**src/rtl/uart_tx_fifo.sv**
```systemverilog
// UART transmitter: 8N1 framing fed by a small byte FIFO so a producer can queue
// several bytes ahead of the serial shifter. Back-to-back frames run with no idle gap.
module uart_tx_fifo #(
    parameter int CLKS_PER_BIT = 5208,
    parameter int FIFO_DEPTH   = 4
) (
    input  logic       clk,
    input  logic       rst,
    input  logic [7:0] tx_data,
    input  logic       tx_valid,
    output logic       tx_ready,
    output logic       tx,
    output logic       busy
);

    localparam int                PTR_W       = $clog2(FIFO_DEPTH);
    localparam int                CNT_W       = PTR_W + 1;
    localparam logic [15:0]       BAUD_RELOAD = 16'(CLKS_PER_BIT - 1);
    localparam logic [CNT_W-1:0]  FULL_CNT    = CNT_W'(FIFO_DEPTH);

    typedef enum logic [1:0] {
        IDLE,
        START,
        DATA,
        STOP
    } state_e;

    logic [7:0]       mem_q [FIFO_DEPTH];
    logic [PTR_W-1:0] wr_ptr_q, wr_ptr_d;
    logic [PTR_W-1:0] rd_ptr_q, rd_ptr_d;
    logic [CNT_W-1:0] cnt_q, cnt_d;

    state_e           state_q, state_d;
    logic [7:0]       shift_q, shift_d;
    logic [2:0]       bit_idx_q, bit_idx_d;
    logic [15:0]      baud_q, baud_d;
    logic             tx_q, tx_d;

    logic             fifo_full;
    logic             fifo_empty;
    logic             push;
    logic             pop;
    logic             baud_done;

    assign fifo_full  = (cnt_q == FULL_CNT);
    assign fifo_empty = (cnt_q == '0);
    assign tx_ready   = !rst && !fifo_full;
    assign push       = tx_valid && tx_ready;
    assign baud_done  = (baud_q == '0);

    assign tx   = tx_q;
    assign busy = (state_q != IDLE) || !fifo_empty;

    // NOTE: every variable gets a default before the case so no path leaves one
    // unassigned; otherwise synthesis infers a latch to hold the old value.
    always_comb begin
        state_d   = state_q;
        shift_d   = shift_q;
        bit_idx_d = bit_idx_q;
        baud_d    = baud_q;
        pop       = 1'b0;

        unique case (state_q)
            IDLE: begin
                if (!fifo_empty) begin
                    pop     = 1'b1;
                    shift_d = mem_q[rd_ptr_q];
                    baud_d  = BAUD_RELOAD;
                    state_d = START;
                end
            end
            START: begin
                if (baud_done) begin
                    baud_d    = BAUD_RELOAD;
                    bit_idx_d = 3'd0;
                    state_d   = DATA;
                end else begin
                    baud_d = baud_q - 16'd1;
                end
            end
            DATA: begin
                if (baud_done) begin
                    baud_d = BAUD_RELOAD;
                    if (bit_idx_q == 3'd7) begin
                        state_d = STOP;
                    end else begin
                        shift_d   = {1'b0, shift_q[7:1]};
                        bit_idx_d = bit_idx_q + 3'd1;
                    end
                end else begin
                    baud_d = baud_q - 16'd1;
                end
            end
            STOP: begin
                if (baud_done) begin
                    // Chain straight into the next start bit when more bytes are waiting.
                    if (!fifo_empty) begin
                        pop     = 1'b1;
                        shift_d = mem_q[rd_ptr_q];
                        baud_d  = BAUD_RELOAD;
                        state_d = START;
                    end else begin
                        state_d = IDLE;
                    end
                end else begin
                    baud_d = baud_q - 16'd1;
                end
            end
            default: state_d = IDLE;
        endcase

        // tx is decoded from the next state so the line itself comes straight off a flop.
        unique case (state_d)
            START:   tx_d = 1'b0;
            DATA:    tx_d = shift_d[0];
            default: tx_d = 1'b1;
        endcase
    end

    always_comb begin
        wr_ptr_d = push ? wr_ptr_q + 1'b1 : wr_ptr_q;
        rd_ptr_d = pop  ? rd_ptr_q + 1'b1 : rd_ptr_q;
        unique case ({push, pop})
            2'b10:   cnt_d = cnt_q + 1'b1;
            2'b01:   cnt_d = cnt_q - 1'b1;
            default: cnt_d = cnt_q;
        endcase
    end

    // NOTE: state updates use non-blocking assignments so every flop samples the
    // pre-edge values regardless of statement order.
    always_ff @(posedge clk) begin
        if (rst) begin
            state_q   <= IDLE;
            shift_q   <= '0;
            bit_idx_q <= '0;
            baud_q    <= '0;
            tx_q      <= 1'b1;
            wr_ptr_q  <= '0;
            rd_ptr_q  <= '0;
            cnt_q     <= '0;
        end else begin
            state_q   <= state_d;
            shift_q   <= shift_d;
            bit_idx_q <= bit_idx_d;
            baud_q    <= baud_d;
            tx_q      <= tx_d;
            wr_ptr_q  <= wr_ptr_d;
            rd_ptr_q  <= rd_ptr_d;
            cnt_q     <= cnt_d;
        end
    end

    // NOTE: the storage array is deliberately not reset; cnt_q guards every read,
    // and leaving it out of reset lets it map onto plain RAM/register-file cells.
    always_ff @(posedge clk) begin
        if (push) begin
            mem_q[wr_ptr_q] <= tx_data;
        end
    end

endmodule

```
**config.mk**
```make
export PLATFORM = ihp-sg13g2
export DESIGN_NAME = uart_tx_fifo
export DESIGN_NICKNAME = d
export VERILOG_FILES = /design/src/rtl/uart_tx_fifo.sv
export SDC_FILE = /design/constraint.sdc
export NUM_CORES = 1
export LEC_CHECK = 0
export BUFFER_PORTS_ARGS = -buffer_cell sg13g2_buf_2
export CAP_MARGIN = 15
export CORE_MARGIN = 20
export CORE_UTILIZATION = 60
export CTS_CLUSTER_SIZE = 4
export DETAILED_ROUTE_END_ITERATION = 8
export MAX_ROUTING_LAYER = Metal4
export PLACE_DENSITY = 0.82
export SYNTH_ARGS = -nofsm -noshare
export SYNTH_HDL_FRONTEND = slang
export SYNTH_SLANG_ARGS = --single-unit
```
**constraint.sdc**
```tcl
create_clock -name clk -period 1.55 [get_ports clk]
set_input_delay 0.2325 -clock clk [delete_from_list [all_inputs] [get_ports clk]]
set_output_delay 0.2325 -clock clk [all_outputs]
set_load 0.005 [all_outputs]
```
**ihp-sg13g2_excerpts/config.mk**
```make
# Some lines of ihp-sg13g2/config.mk
# The design's config.mk overrides what is set with ?=.
export DONT_USE_CELLS += \
sg13g2_lgcp_1 \
sg13g2_sighold \
sg13g2_slgcp_1 \
sg13g2_dfrbp_2
export IO_PLACER_V ?= Metal2
export IO_PLACER_H ?= Metal3
export CORE_MARGIN ?= 17.5
export PLACE_DENSITY ?= 0.65
export MIN_ROUTING_LAYER    ?= Metal2
export MAX_ROUTING_LAYER    ?= Metal5
```
**ihp-sg13g2_excerpts/tech.lef**
```lef
# Some lines of ihp-sg13g2/lef/sg13g2_tech.lef
LAYER Metal2
  TYPE ROUTING ;
  DIRECTION VERTICAL ;
  PITCH 0.48 ;
  WIDTH 0.20 ;
END Metal2
LAYER Metal3
  TYPE ROUTING ;
  DIRECTION HORIZONTAL ;
  PITCH 0.42 ;
  WIDTH 0.20 ;
END Metal3
LAYER Metal4
  TYPE ROUTING ;
  DIRECTION VERTICAL ;
  PITCH 0.48 ;
  WIDTH 0.20 ;
END Metal4
LAYER Metal5
  TYPE ROUTING ;
  DIRECTION HORIZONTAL ;
  PITCH 0.42 ;
  WIDTH 0.20 ;
END Metal5
# Some lines of ihp-sg13g2/lef/sg13g2_stdcell.lef
SITE CoreSite
  CLASS CORE ;
  SIZE 0.48 BY 3.78 ;
END CoreSite
```
**ihp-sg13g2_excerpts/setRC.tcl**
```tcl
# Some lines of ihp-sg13g2/setRC.tcl
# kohm/um and pF/um, for estimates until the routed wires are extracted.
set_layer_rc -layer Metal2 -resistance 2.53519E-03 -capacitance 1.69121E-04
set_layer_rc -layer Metal3 -resistance 1.54329E-03 -capacitance 1.82832E-04
set_layer_rc -layer Metal4 -resistance 6.31424E-04 -capacitance 1.66454E-04
set_layer_rc -layer Metal5 -resistance 6.84051E-04 -capacitance 8.57431E-05
set_wire_rc -signal -resistance 2.07259E-03 -capacitance 1.73072E-04
set_wire_rc -clock -resistance 2.48603E-03 -capacitance 1.44812E-04
```
**ihp-sg13g2_excerpts/cells.lib**
```liberty
/* An excerpt, not the whole library; the values are those that the flow read. It holds, for a
   selection of cell families, the type with the most instances after synthesis (run 1). It also
   covers part of the worst setup path after synthesis (run 1). Some of that path's arcs have their
   delay table, in full. Further tables are examples, with their first few index points only. Other
   cells, attributes and tables are omitted. */
/* ihp-sg13g2/lib/sg13g2_stdcell_typ_1p20V_25C.lib */
library (sg13g2_stdcell_typ_1p20V_25C) {
  delay_model : table_lookup;
  capacitive_load_unit (1,pf);
  leakage_power_unit : "1pW";
  time_unit : "1ns";
  voltage_unit : "1V";
  nom_temperature : 25;
  nom_voltage : 1.2;
  operating_conditions (sg13g2_stdcell_typ_1p20V_25C) {
    process : 1;
    temperature : 25;
    voltage : 1.2;
  }
  lu_table_template (TIMING_DELAY_7x7ds1) {
    variable_1 : input_net_transition;
    variable_2 : total_output_net_capacitance;
  }
  power_lut_template (passive_POWER_7x1ds1) {
    variable_1 : input_transition_time;
  }
  cell (sg13g2_dfrbpq_1) {
    area : 48.9888;
    cell_leakage_power : 510.516;
    pin (Q) {
      direction : "output";
      function : "IQ";
      max_capacitance : 0.3;
    }
    pin (CLK) {
      direction : "input";
      capacitance : 0.00276968;
      rise_capacitance : 0.00296935;
      fall_capacitance : 0.00253673;
      internal_power () {
        rise_power (passive_POWER_7x1ds1) {
          index_1 ("0.0186, 0.0966, 0.174");
          values ( \
            "0.0110468, 0.0106605, 0.0106869" \
          );
        }
      }
    }
    pin (D) {
      direction : "input";
      capacitance : 0.00141962;
      rise_capacitance : 0.00140953;
      fall_capacitance : 0.00142972;
    }
    pin (RESET_B) {
      direction : "input";
      capacitance : 0.00508666;
      rise_capacitance : 0.00509659;
      fall_capacitance : 0.00507838;
    }
    ff (IQ,IQN) {
      clear : "RESET_B'";
      clocked_on : "CLK";
      next_state : "D";
    }
  }
  cell (sg13g2_mux2_1) {
    area : 18.144;
    cell_leakage_power : 246.339;
    pin (X) {
      direction : "output";
      function : "(!S*A0)+(S*A1)";
      max_capacitance : 0.3;
    }
    pin (A0) {
      direction : "input";
      capacitance : 0.00278055;
      rise_capacitance : 0.00282301;
      fall_capacitance : 0.00273808;
    }
    pin (A1) {
      direction : "input";
      capacitance : 0.00288461;
      rise_capacitance : 0.0029269;
      fall_capacitance : 0.00284232;
    }
    pin (S) {
      direction : "input";
      capacitance : 0.00505031;
      rise_capacitance : 0.00509659;
      fall_capacitance : 0.00500403;
    }
  }
  cell (sg13g2_nand2b_1) {
    area : 9.072;
    pin (Y) {
      direction : "output";
      function : "!(!A_N*B)";
      max_capacitance : 0.3;
      timing () {
        related_pin : "A_N";
        timing_sense : positive_unate;
        timing_type : combinational;
        cell_fall (TIMING_DELAY_7x7ds1) {
          index_1 ("0.0186, 0.0966, 0.174, 0.3294, 0.6408, 1.263, 2.5074");
          index_2 ("0.001, 0.0234, 0.039, 0.0648, 0.108, 0.18, 0.3");
          values ( \
            "0.0626503, 0.158686, 0.222765, 0.32854, 0.505194, 0.799829, 1.29049", \
            "0.0948581, 0.191487, 0.25572, 0.361616, 0.538731, 0.83314, 1.32399", \
            "0.11484, 0.211766, 0.276001, 0.381948, 0.558875, 0.853438, 1.34449", \
            "0.142651, 0.240671, 0.305152, 0.411212, 0.588038, 0.882696, 1.37386", \
            "0.179495, 0.280579, 0.34457, 0.450354, 0.627321, 0.922105, 1.41301", \
            "0.224471, 0.333789, 0.397423, 0.502937, 0.67897, 0.973889, 1.46451", \
            "0.27708, 0.403655, 0.467955, 0.573956, 0.750569, 1.04411, 1.53455" \
          );
        }
      }
    }
    pin (A_N) {
      direction : "input";
      capacitance : 0.00224218;
      rise_capacitance : 0.0022721;
      fall_capacitance : 0.00221226;
    }
    pin (B) {
      direction : "input";
      capacitance : 0.00302537;
      rise_capacitance : 0.00314371;
      fall_capacitance : 0.00290704;
    }
  }
  cell (sg13g2_nor2_1) {
    area : 7.2576;
    cell_leakage_power : 82.9235;
    pin (Y) {
      direction : "output";
      function : "!(A+B)";
      max_capacitance : 0.3;
    }
    pin (A) {
      direction : "input";
      capacitance : 0.00304068;
      rise_capacitance : 0.00301218;
      fall_capacitance : 0.00306918;
    }
    pin (B) {
      direction : "input";
      capacitance : 0.00291906;
      rise_capacitance : 0.00299277;
      fall_capacitance : 0.00284534;
    }
  }
  cell (sg13g2_nor4_2) {
    area : 21.7728;
    pin (Y) {
      direction : "output";
      function : "!(A+B+C+D)";
      max_capacitance : 0.6;
      timing () {
        related_pin : "B";
        timing_sense : negative_unate;
        timing_type : combinational;
        cell_rise (TIMING_DELAY_7x7ds1) {
          index_1 ("0.0186, 0.0966, 0.174, 0.3294, 0.6408, 1.263, 2.5074");
          index_2 ("0.001, 0.0468, 0.078, 0.1296, 0.216, 0.36, 0.6");
          values ( \
            "0.106402, 0.381209, 0.565723, 0.870422, 1.38039, 2.23012, 3.64633", \
            "0.131772, 0.407908, 0.592791, 0.898184, 1.40872, 2.25888, 3.6756", \
            "0.148284, 0.429142, 0.614416, 0.91995, 1.43094, 2.28123, 3.69725", \
            "0.171035, 0.469407, 0.655678, 0.961455, 1.47611, 2.32276, 3.73989", \
            "0.198486, 0.541047, 0.735455, 1.04524, 1.55715, 2.40812, 3.82583", \
            "0.229612, 0.652975, 0.869757, 1.19948, 1.724, 2.5772, 3.99471", \
            "0.283305, 0.82364, 1.08197, 1.45514, 2.02385, 2.90841, 4.33699" \
          );
        }
      }
    }
    pin (A) {
      direction : "input";
      capacitance : 0.00575888;
      rise_capacitance : 0.00569235;
      fall_capacitance : 0.0058254;
    }
    pin (B) {
      direction : "input";
      capacitance : 0.00571716;
      rise_capacitance : 0.00569981;
      fall_capacitance : 0.0057345;
    }
    pin (C) {
      direction : "input";
      capacitance : 0.00567206;
      rise_capacitance : 0.00570015;
      fall_capacitance : 0.00564397;
    }
    pin (D) {
      direction : "input";
      capacitance : 0.00553397;
      rise_capacitance : 0.00571868;
      fall_capacitance : 0.00534926;
    }
  }
  cell (sg13g2_o21ai_1) {
    area : 9.072;
    cell_leakage_power : 126.64;
    pin (Y) {
      direction : "output";
      function : "!((A1+A2)*B1)";
      max_capacitance : 0.3;
    }
    pin (A1) {
      direction : "input";
      capacitance : 0.00337155;
      rise_capacitance : 0.00346418;
      fall_capacitance : 0.00327892;
    }
    pin (A2) {
      direction : "input";
      capacitance : 0.0033406;
      rise_capacitance : 0.00352754;
      fall_capacitance : 0.00315366;
    }
    pin (B1) {
      direction : "input";
      capacitance : 0.00320963;
      rise_capacitance : 0.00329962;
      fall_capacitance : 0.00311964;
    }
  }
  cell (sg13g2_or4_1) {
    area : 14.5152;
    pin (X) {
      direction : "output";
      function : "(A+B+C+D)";
      max_capacitance : 0.3;
      timing () {
        related_pin : "B";
        timing_sense : positive_unate;
        timing_type : combinational;
        cell_fall (TIMING_DELAY_7x7ds1) {
          index_1 ("0.0186, 0.0966, 0.174, 0.3294, 0.6408, 1.263, 2.5074");
          index_2 ("0.001, 0.0234, 0.039, 0.0648, 0.108, 0.18, 0.3");
          values ( \
            "0.181325, 0.268258, 0.309495, 0.371542, 0.469797, 0.630878, 0.897487", \
            "0.207851, 0.294941, 0.336359, 0.39829, 0.496781, 0.65741, 0.924235", \
            "0.227657, 0.315357, 0.35701, 0.419156, 0.517663, 0.678368, 0.945088", \
            "0.258387, 0.349032, 0.391333, 0.45422, 0.553224, 0.714335, 0.981001", \
            "0.302247, 0.398725, 0.442148, 0.507058, 0.606433, 0.768389, 1.03559", \
            "0.357029, 0.466293, 0.512459, 0.57855, 0.680087, 0.842298, 1.10993", \
            "0.432133, 0.563084, 0.615348, 0.686853, 0.790873, 0.955316, 1.22272" \
          );
        }
      }
    }
    pin (A) {
      direction : "input";
      capacitance : 0.00258785;
      rise_capacitance : 0.00260102;
      fall_capacitance : 0.00257468;
    }
    pin (B) {
      direction : "input";
      capacitance : 0.00249715;
      rise_capacitance : 0.00253225;
      fall_capacitance : 0.00246206;
    }
    pin (C) {
      direction : "input";
      capacitance : 0.00246439;
      rise_capacitance : 0.00251537;
      fall_capacitance : 0.00241342;
    }
    pin (D) {
      direction : "input";
      capacitance : 0.00238229;
      rise_capacitance : 0.00248657;
      fall_capacitance : 0.00227801;
    }
  }
}
```
Cells and area after synthesis (run 1), for the excerpt's cell types --
Instances and area:
- dfrbpq_1 | count 71, area of all instances 3478.2 um2
- mux2_1 | count 40, area of all instances 725.8 um2
- nor2_1 | count 37, area of all instances 268.5 um2
- o21ai_1 | count 29, area of all instances 263.1 um2
- nand2b_1 | count 10, area of all instances 90.7 um2
- or4_1 | count 3, area of all instances 43.5 um2
- nor4_2 | count 2, area of all instances 43.5 um2
- types not in the excerpt (29) | count 175, area of all instances 1932.2 um2
- all cells | count 367, area of all instances 6845.6 um2

Worst setup path after synthesis (run 1), arc by arc --
No wires, ideal clock.
Start of the path: kind flip-flop to flip-flop, launch clock arrival 0.0000 ns
Arcs:
- dfrbpq_1 | pins CLK -> Q, edges rise -> fall, input slew 0.0000 ns, fanout 5, output load 0.0137 pF, arc delay 0.1764 ns, arrival at the output 0.1764 ns
- or4_1 | pins B -> X, edges fall -> fall, input slew 0.0509 ns, fanout 3, output load 0.0118 pF, arc delay 0.2344 ns, arrival at the output 0.4108 ns
- nor4_2 | pins B -> Y, edges fall -> rise, input slew 0.0703 ns, fanout 8, output load 0.0264 pF, arc delay 0.2763 ns, arrival at the output 0.6871 ns
- nand3_1 | pins C -> Y, edges rise -> fall, input slew 0.2799 ns, fanout 4, output load 0.0114 pF, arc delay 0.1924 ns, arrival at the output 0.8795 ns
- nand2b_1 | pins A_N -> Y, edges fall -> fall, input slew 0.1375 ns, fanout 1, output load 0.0050 pF, arc delay 0.1227 ns, arrival at the output 1.0022 ns
- mux2_1 | pins S -> X, edges fall -> rise, input slew 0.0480 ns, fanout 1, output load 0.0026 pF, arc delay 0.1330 ns, arrival at the output 1.1352 ns
- and3_1 | pins C -> X, edges rise -> rise, input slew 0.0320 ns, fanout 1, output load 0.0014 pF, arc delay 0.1093 ns, arrival at the output 1.2445 ns
At the end point: data arrival time 1.2445 ns, required time 1.4314 ns, setup slack 0.1868 ns

==> flow_summary.json, run 1 <==
{
  "status": "finished, violations left",
  "violations": "max-fanout violations",
  "syn_area_per_cell_um2": 18.65,
  "initial_core_util": 0.6295,
  "drcViolationCount": 0,
  "power_density_nw_per_um2": 806.7,
  "die_area_um2": 21550,
  "clkTransAtPathRegs_ns": 0.03,
  "wl_per_cell_um": 22.75,
  "maxSlewViolCount": 0,
  "clockPowerShare": 0.201,
  "cap_violations": 0,
  "swShare": 0.2705,
  "netlist_area_um2": 6846,
  "reg2regPathDepth": 7,
  "fillerInstances": 474,
  "grt_max_degree": 17,
  "synthDistinctLibCells": 36,
  "grt_overflow": 0,
  "postSynthCellCount": 367,
  "clkSinkCount": 71,
  "place_congestion": 0.5978,
  "diodes": 0,
  "grt_first_pass_wirelength_um": 17860,
  "rows": 27,
  "synthFlopType": "dfrbpq_1",
  "clockRootBuffer": "buf_4",
  "mostFrequentLayoutCells": "dfrbpq_1, tiehi, mux2_1",
  "fin_util": 0.7327,
  "fmax_mhz": 697.6,
  "min_path_cells": 2,
  "fin_crit_sh": 0.9248,
  "dr_wl_metal3_um": 4745,
  "ys_warn_count": 1,
  "hp-start": "rst",
  "drive_gt1_frac": 0.09035,
  "clock_skew_ns": 0.004703,
  "cts_buffer_depth": 2,
  "drv_fanout": 1,
  "ys_ff_latch": 71,
  "numPortBuffers": 13,
  "cts_buffers": 17,
  "p_switching_mw": 1.739,
  "ctsHoldBuffers": 0,
  "core_um2": 10880,
  "crit_required_ns": 1.76,
  "hold_class": "primary input to flip-flop",
  "critical_path.cell_chain": "or3_2, nor4_2, buf_1, nand4_1, a21oi_1, nor4_1, a21o_1",
  "startpoint": "baud_q[1]",
  "max-slew-margin-rel": 0.8827,
  "ant_nets": 0,
  "grt_antenna_before_repair": 0,
  "routed_via_density": 5.988,
  "holdWs_ns": 0.06994,
  "power_frac_comb": 0.294,
  "min_period_ns": 1.433,
  "taps": 0,
  "track_usage": 0.1006,
  "fin_nets": 491,
  "initialDrtViolationCount": 126,
  "slowest_delay_ns": 0.26,
  "worst-setup-path-type": "flip-flop to flip-flop",
  "vias": 2916,
  "area_growth_syn_to_layout_pct": 16.41,
  "io_pins": 14,
  "power.internal_mw": 4.689,
  "ir_worst_vdd_mv": 9.870,
  "crit_end": "shift_q[7]",
  "crit_fanout": 6,
  "hpwl_um": 8348,
  "worstSkewPairLatency_ns": 0.33,
  "cts_tree": "built",
  "cp_data_arrival_time_ns": 1.64,
  "leakage_nw": 227.9,
  "final_cells": 487,
  "critical_path.reg2reg.startpoint": "baud_q[1]",
  "die_h_um": 146.8,
  "cts_htree_levels": 4,
  "wl_metal4_um": 521,
  "cp-start-kind": "flip-flop",
  "wl_metal2_um": 5810,
  "die_w_um": 146.8,
  "place_inst": 458,
  "p_seq_frac": 0.506,
  "dr.pass1.iters": 4,
  "routed_wl_um": 11080,
  "grt_pass1_vias": 2954,
  "ys_seq_area_frac": 0.5081,
  "worst_slew_pin_slew_ns": 0.2942,
  "r2r_slack_ns": 0.12,
  "cp-end-kind": "flip-flop",
  "hold_viol": 0,
  "rr_endpoint": "shift_q[7]",
  "setup_viol": 0,
  "cpMaxStageDelayCell": "nor4_2"
}
## flip-flops by register name (all words and copies together) (netlist names), named ones only
name,flops
baud_q,16
bit_idx_q,3
cnt_q,3
mem_q,32
rd_ptr_q,2
shift_q,8
state_q,2
tx,1
wr_ptr_q,2
## logic make-up after synthesis
kind of cell / synth area share
other cells: 0.001060
buf+inv: 0.04002
simple gates: 0.1890
compound gates: 0.09858
xor+xnor: 0.01272
flops: 0.5081
mux: 0.1505
## how the worst min path moves through the flow
stage	endpoint	slack (ns)
6_report	wr_ptr_q[1]	0.07
5_1_grt	wr_ptr_q[1]	0.05
4_1_cts	wr_ptr_q[1]	0.06
3_5_place_dp	baud_q[15]	0.29
3_3_place_gp	baud_q[15]	0.28
2_1_floorplan	baud_q[15]	0.26
## cell type report
class                           instances  area (um2)  area share
Multi-Input combinational cell        263        3106      0.3898
Timing Repair Buffer                   49       388.3     0.04873
Sequential cell                        71        3478      0.4365
Clock buffer                           17       391.9     0.04918
Tie cell                               71       515.3     0.06466
Clock inverter                          9       48.99    0.006148
Inverter                                7       39.92    0.005009
## repair_timing
item,in CTS,in global routing
gates resized for setup,1,5
pin swaps,0,4
setup endpoints to repair,1,20
setup buffers,0,3
cloned,0,0
hold endpoints to repair,0,0
## synth_stat cells (7+ instances only)
cell type | n | area share
nand3_1 | 11 | 0.015
o21ai_1 | 29 | 0.038
mux2_1 | 40 | 0.11
mux4_1 | 8 | 0.045
and2_1 | 7 | 0.0093
nor2b_1 | 8 | 0.011
nor3_1 | 14 | 0.019
a21oi_1 | 25 | 0.033
nand3b_1 | 7 | 0.013
nor2_1 | 37 | 0.039
buf_1 | 18 | 0.019
inv_1 | 7 | 0.0056
dfrbpq_1 | 71 | 0.51
nand2b_1 | 10 | 0.013
or2_1 | 10 | 0.013
nand2_1 | 17 | 0.018
## power groups by stage
stage | Sequential [mW] | Clock [mW] | Combinational [mW]
3_3_place_gp | 3.26 | 0 | 1.78
4_1_cts | 3.25 | 1.32 | 1.85
5_1_grt | 3.29 | 1.39 | 2.06
3_5_place_dp | 3.28 | 0 | 1.83
6_report | 3.25 | 1.29 | 1.89
2_1_floorplan | 3.21 | 0 | 1.51
## worst max-delay path, delay by kind of cell (launching register included)
kind,cells,cell delay [ns]
AOI/OAI and AO/OA,2,0.24
and+or+nand+nor,4,0.72
DFF,1,0.19
buffers and inverters,1,0.16
## metal layers
layer / global-route usage / up-vias / share of wire
Metal5: - / - / 0
Metal4: 0.0004297 / 0 / 0.047
Metal3: 0.1129 / 100 / 0.43
Metal2: 0.1846 / 1286 / 0.52
Metal1: - / 1530 / -
## metrics by stage
step	setup TNS (ns)	worst slack, ns	area [um2]	power, mW
4_1_cts	0	0.01463	7922	6.420
2_1_floorplan	0	0.1868	7354	4.714
3_5_place_dp	0	0.04311	7477	5.107
3_3_place_gp	0	0.07004	7477	5.040
6_report	0	0.1166	7969	6.429
5_1_grt	-0.008532	-0.008532	7969	6.745
(Power assumes the default switching activity.)
==> inputs of run 2 (changes only) <==
- ABC_AREA: unset -> 1
- ABC_CLOCK_PERIOD_IN_PS: unset -> 1550
==> flow_summary.json, run 2 <==
{
  "vias": 3428,
  "synthDistinctLibCells": 24,
  "synth_commonest_cells": "nand2_1, dfrbpq_1, o21ai_1",
  "rsz0062_at_grt": "yes",
  "ctsHoldBuffers": 0,
  "largest_reg_flops": 32,
  "final_common_cell": "tiehi",
  "fin_nets": 602,
  "dr_wl_metal3_um": 5037,
  "synth_area_leaders": "dfrbpq_1, nand2_1, o21ai_1, a21oi_1, inv_1",
  "crit_required_ns": 1.77,
  "ir_worst_vdd_mv": 16.94,
  "taps": 0,
  "io_pins": 14,
  "status": "finished, violations left",
  "synth_top_area_cell": "dfrbpq_1",
  "grt_pass1_vias": 3325,
  "cts_tree": "built",
  "dr.pass1.iters": 4,
  "drive_gt1_frac": 0.1706,
  "hpwl_um": 8930,
  "power_density_nw_per_um2": 847.9,
  "cts_buffer_depth": 2,
  "grt_busiest_layer": "Metal2",
  "p_seq_frac": 0.475,
  "fillerInstances": 396,
  "area_growth_syn_to_layout_pct": 27.24,
  "mostFrequentLayoutCells": "tiehi, dfrbpq_1, nand2_1",
  "diodes": 0,
  "core_um2": 10190,
  "clkSinkCount": 71,
  "metal3_usage": 0.1185,
  "fin_util": 0.8127,
  "ys_warn_count": 1,
  "finalInstanceArea_um2": 8281,
  "final.setup.worst_slack_ns": -0.3040,
  "grt_overflow": 0,
  "cts_buffers": 17,
  "postSynthCellCount": 430,
  "min_period_ns": 1.854,
  "violations": "max-fanout violations, negative setup slack",
  "place_inst": 554,
  "routed_wl_um": 12830,
  "ant_nets": 0,
  "clock_skew_ns": 0.003848,
  "cts_htree_levels": 4,
  "syn_area_per_cell_um2": 15.14,
  "pre_cts_ws_ns": -0.1676,
  "final_cells": 598,
  "routed_via_density": 5.732,
  "maxSlewViolCount": 0,
  "setup_viol": 37,
  "grt_first_pass_wirelength_um": 20140,
  "swShare": 0.2973,
  "rows": 26,
  "cp-end-kind": "flip-flop",
  "wl_metal4_um": 536,
  "fin_crit_sh": 1.196,
  "grt.metal4_usage": 0.001754,
  "r2r_slack_ns": -0.30,
  "yosysTopAreaCellShare": 0.5345,
  "hold_viol": 0,
  "worst_slew_pin_slew_ns": 0.3802,
  "power_frac_comb": 0.339,
  "clockRootBuffer": "buf_4",
  "synthFlopType": "dfrbpq_1",
  "initialDrtViolationCount": 313,
  "cap_violations": 0,
  "clockPowerShare": 0.186,
  "reg.largest.list": "mem_q x32, baud_q x16, shift_q x8",
  "grt_antenna_before_repair": 0,
  "tns_ns": -8.081,
  "drv_fanout": 1,
  "initial_core_util": 0.6387,
  "hold_class": "primary input to flip-flop",
  "crit_fanout": 5,
  "track_usage": 0.1163,
  "ys_seq_area_frac": 0.5345,
  "wl_metal2_um": 7258,
  "leakage_nw": 172.5,
  "yosysMostFrequentCell": "nand2_1",
  "die_w_um": 144.2,
  "die_area_um2": 20780,
  "power.internal_mw": 4.934,
  "netlist_area_um2": 6508,
  "numPortBuffers": 13,
  "worst-setup-path-type": "flip-flop to flip-flop",
  "place_congestion": 0.5926,
  "wl_per_cell_um": 21.46,
  "fmax_mhz": 539.4,
  "worstSkewPairLatency_ns": 0.34,
  "grt_max_degree": 17,
  "cp-start-kind": "flip-flop",
  "die_h_um": 144.2,
  "largest-register": "mem_q",
  "drcViolationCount": 0,
  "metal2_usage": 0.2278,
  "cp_data_arrival_time_ns": 2.07,
  "placed_cell_area_um2": 7497,
  "p_switching_mw": 2.087,
  "clkTransAtPathRegs_ns": 0.03,
  "max-slew-margin-rel": 0.8484,
  "ys_ff_latch": 71
}
==> run 2: changes by cell type after synthesis, moves of 5 or more <==
cell	delta
inv_1	+44
o21ai_1	+23
nand3b_1	-7
nor2_1	-16
nand2_1	+60
nor3_2	+5
and2_1	-5
mux4_1	-8
or2_1	-10
mux2_1	-40
a21o_1	+13
a21oi_1	+26
==> run 2: final cells by class <==
class / instances / area (um2) / area share
clock buffers: 17 / 391.9 / 0.04733
clock inverters: 9 / 48.99 / 0.005916
inverters: 52 / 295.7 / 0.03571
multi-input cells: 291 / 2811 / 0.3394
flip-flops and latches: 71 / 3482 / 0.4205
tie cells: 71 / 515.3 / 0.06223
repair buffers: 87 / 736.6 / 0.08896
==> run 2: metal layers <==
layer   vias to the layer above  share of wire
Metal1                     1746              -
Metal2                     1560           0.57
Metal3                      122           0.39
Metal4                        0          0.042
Metal5                        -              0
==> run 2: timing repair <==
item / CTS / global route
pin swaps: 9 / 7
setup buffers: 8 / 11
cloned: 0 / 0
setup endpoints to repair: 36 / 43
resized for setup: 27 / 22
==> run 2: path summary, 6_finish.rpt <==
path                                   from          end  cells past startpoint
worst max-delay path              baud_q[0]           tx                     15
worst min-delay path             tx_data[4]  mem_q[0][4]                      3
worst max register to register    baud_q[0]           tx                     15
worst min register to register  mem_q[2][6]  mem_q[2][6]                      2
==> run 2: power by group through the flow <==
| stage | registers [mW] | clock network [mW] | logic (mW) |
|---|---|---|---|
| after global routing | 3.37 | 1.40 | 2.59 |
| final | 3.33 | 1.31 | 2.38 |
| after floorplan | 3.28 | 0 | 1.27 |
| after global placement | 3.33 | 0 | 1.87 |
| after detailed placement | 3.35 | 0 | 1.96 |
| after CTS | 3.33 | 1.32 | 2.16 |
==> run 2: cells by family after synthesis <==
group                     synth area share
AOI/OAI and AO/OA                   0.1907
xor gates and xnor gates          0.008922
buffers and inverters              0.06050
DFF                                 0.5345
other                             0.001115
and+or+nand+nor                     0.2044
==> run 2: worst max-delay path: stages, from the launching register on <==
cell,delay (ns)
dfrbpq_2,0.19
nor2_2,0.06
nand4_1,0.15
nor3_2,0.12
nand3_1,0.15
nor3_2,0.11
nand3_1,0.18
nor4_2,0.17
buf_4,0.16
nand2_2,0.08
nand2_1,0.05
nor2_1,0.05
nor2_2,0.07
nand3_1,0.11
nand2b_1,0.06
nand2_1,0.04
==> run 2: per-stage QoR <==
step | power (mW) | hold slack [ns]
floorplan | 4.553 | 0.2677
global placement | 5.195 | 0.2792
detailed placement | 5.308 | 0.2828
CTS | 6.803 | 0.1275
global route | 7.347 | 0.1253
finish | 7.021 | 0.1352
==> inputs of run 3 (changes only) <==
- CORE_MARGIN: 20 -> 22
- CTS_BUF_LIST: unset -> sg13g2_buf_16
==> flow_summary.json, run 3 (synthesis gave the netlist of run 2 again) <==
{
  "cap_violations": 0,
  "hpwl_um": 8689,
  "cts_buffer_depth": 2,
  "final_common_cell": "buf_1",
  "worstSkewPairLatency_ns": 0.21,
  "die_area_um2": 21950,
  "rsz0062_at_grt": "yes",
  "io_pins": 14,
  "fmax_mhz": 485.9,
  "clkSinkCount": 71,
  "crit_required_ns": 1.64,
  "grt_overflow": 0,
  "dr.pass1.iters": 5,
  "grt_first_pass_wirelength_um": 22100,
  "cts_htree_levels": 4,
  "largest-register": "mem_q",
  "critical_path.cell_chain": "nor2_2, nand4_1, nor3_2, nand3_1, buf_1, buf_1, buf_1, buf_1, buf_1, buf_1, buf_1, buf_1, buf_2, o21ai_1, nand2b_1, a221oi_1, nor2_1",
  "slowest_delay_ns": 0.21,
  "die_h_um": 148.2,
  "grt_max_degree": 17,
  "final.setup.worst_slack_ns": -0.5081,
  "dr_wl_metal3_um": 5689,
  "violations": "max-fanout violations, negative setup slack",
  "mostFrequentLayoutCells": "buf_1, tiehi, dfrbpq_1",
  "final_cells": 644,
  "cp_data_arrival_time_ns": 2.15,
  "routed_wl_um": 15880,
  "holdWs_ns": 0.2147,
  "setup_viol": 37,
  "die_w_um": 148.2,
  "vias": 3895,
  "initial_core_util": 0.6151,
  "hold_class": "primary input to flip-flop",
  "pre_cts_ws_ns": -0.1887,
  "worst_slew_pin_slew_ns": 0.3115,
  "crit_fanout": 3,
  "wl_metal4_um": 2197,
  "tns_ns": -13.43,
  "numPortBuffers": 13,
  "cp-end-kind": "flip-flop",
  "status": "finished, violations left",
  "cpMaxStageDelayCell": "a221oi_1",
  "fin_crit_sh": 1.328,
  "initialDrtViolationCount": 495,
  "drcViolationCount": 0,
  "top_layer": "Metal4",
  "clockRootBuffer": "buf_16",
  "taps": 0,
  "placed_cell_area_um2": 7544,
  "ir_worst_vdd_mv": 11.42,
  "largest_reg_flops": 32,
  "wl_metal2_um": 7997,
  "grt_pass1_vias": 3501,
  "reg.largest.list": "mem_q x32, baud_q x16, shift_q x8",
  "leakage_nw": 178.2,
  "drive_gt1_frac": 0.1568,
  "cp-start-kind": "flip-flop",
  "clkTransAtPathRegs_ns": 0.03,
  "area_growth_syn_to_layout_pct": 37.91,
  "grt_antenna_before_repair": 0,
  "crit_path_frequent_cell": "buf_1",
  "finalInstanceArea_um2": 8976,
  "ant_nets": 0,
  "hold_viol": 0,
  "cts_buffers": 17,
  "diodes": 0,
  "track_usage": 0.1242,
  "worst-setup-path-type": "flip-flop to flip-flop",
  "wl_per_cell_um": 24.66,
  "maxSlewViolCount": 0,
  "fin_nets": 642,
  "rows": 27,
  "min_period_ns": 2.058,
  "clock_skew_ns": 0.007160,
  "power_density_nw_per_um2": 940.6,
  "cts_tree": "built",
  "place_congestion": 0.5632,
  "max-slew-margin-rel": 0.8758,
  "place_inst": 564,
  "routed_via_density": 6.048,
  "drv_fanout": 1,
  "core_um2": 10580
}
==> run 3: worst paths after layout <==
check	start	to	slack, ns	cells after the start
hold / removal	rst	baud_q[4]	0.21	2
hold reg to reg	mem_q[1][5]	mem_q[1][5]	0.29	2
setup reg to reg	baud_q[1]	baud_q[10]	-0.51	17
setup / recovery	baud_q[1]	baud_q[10]	-0.51	17
==> run 3: critical path, delay by kind of cell (launching register included) <==
family,cells,cell delay [ns]
AO/OA/AOI/OAI,2,0.33
flip-flops,1,0.20
buffers and inverters,9,0.68
AND/OR/NAND/NOR,6,0.72
==> run 3: cell type report <==
type                       instances  area (um2)
clock inverter                    15       81.65
tie                               71       515.3
multi-input combinational        291        2794
sequential                        71        3480
clock buffer                      17       771.1
fill                             340        1606
timing repair buffer             127        1031
inverter                          52       303.0
==> run 3: report_power, final <==
part / internal (mW) / switching (mW)
clock network: 1.61 / 0.664
registers: 3.13 / 0.234
logic: 1.20 / 1.61
total: 5.94 / 2.51
==> run 3: metal layers <==
layer   global-route usage  vias up
Metal1                   -     1829
Metal2              0.2525     1740
Metal3              0.1141      326
Metal4            0.009368        0
Metal5                   -        -
==> run 3: per-stage QoR <==
stage,util,power (mW)
floorplan,-,4.553
global placement,0.7130,5.137
detailed placement,0.7130,5.254
CTS,0.8253,7.867
global route,0.8483,8.755
finish,0.8483,8.443
==> run 3: what timing repair did <==
| action | CTS | global route |
|---|---|---|
| setup buffers | 36 | 17 |
| hold buffers | 0 | 0 |
| pin swaps | 15 | 15 |
| gates resized for setup | 20 | 34 |
| cloned | 0 | 0 |
| endpoints found under the setup margin | 36 | 37 |
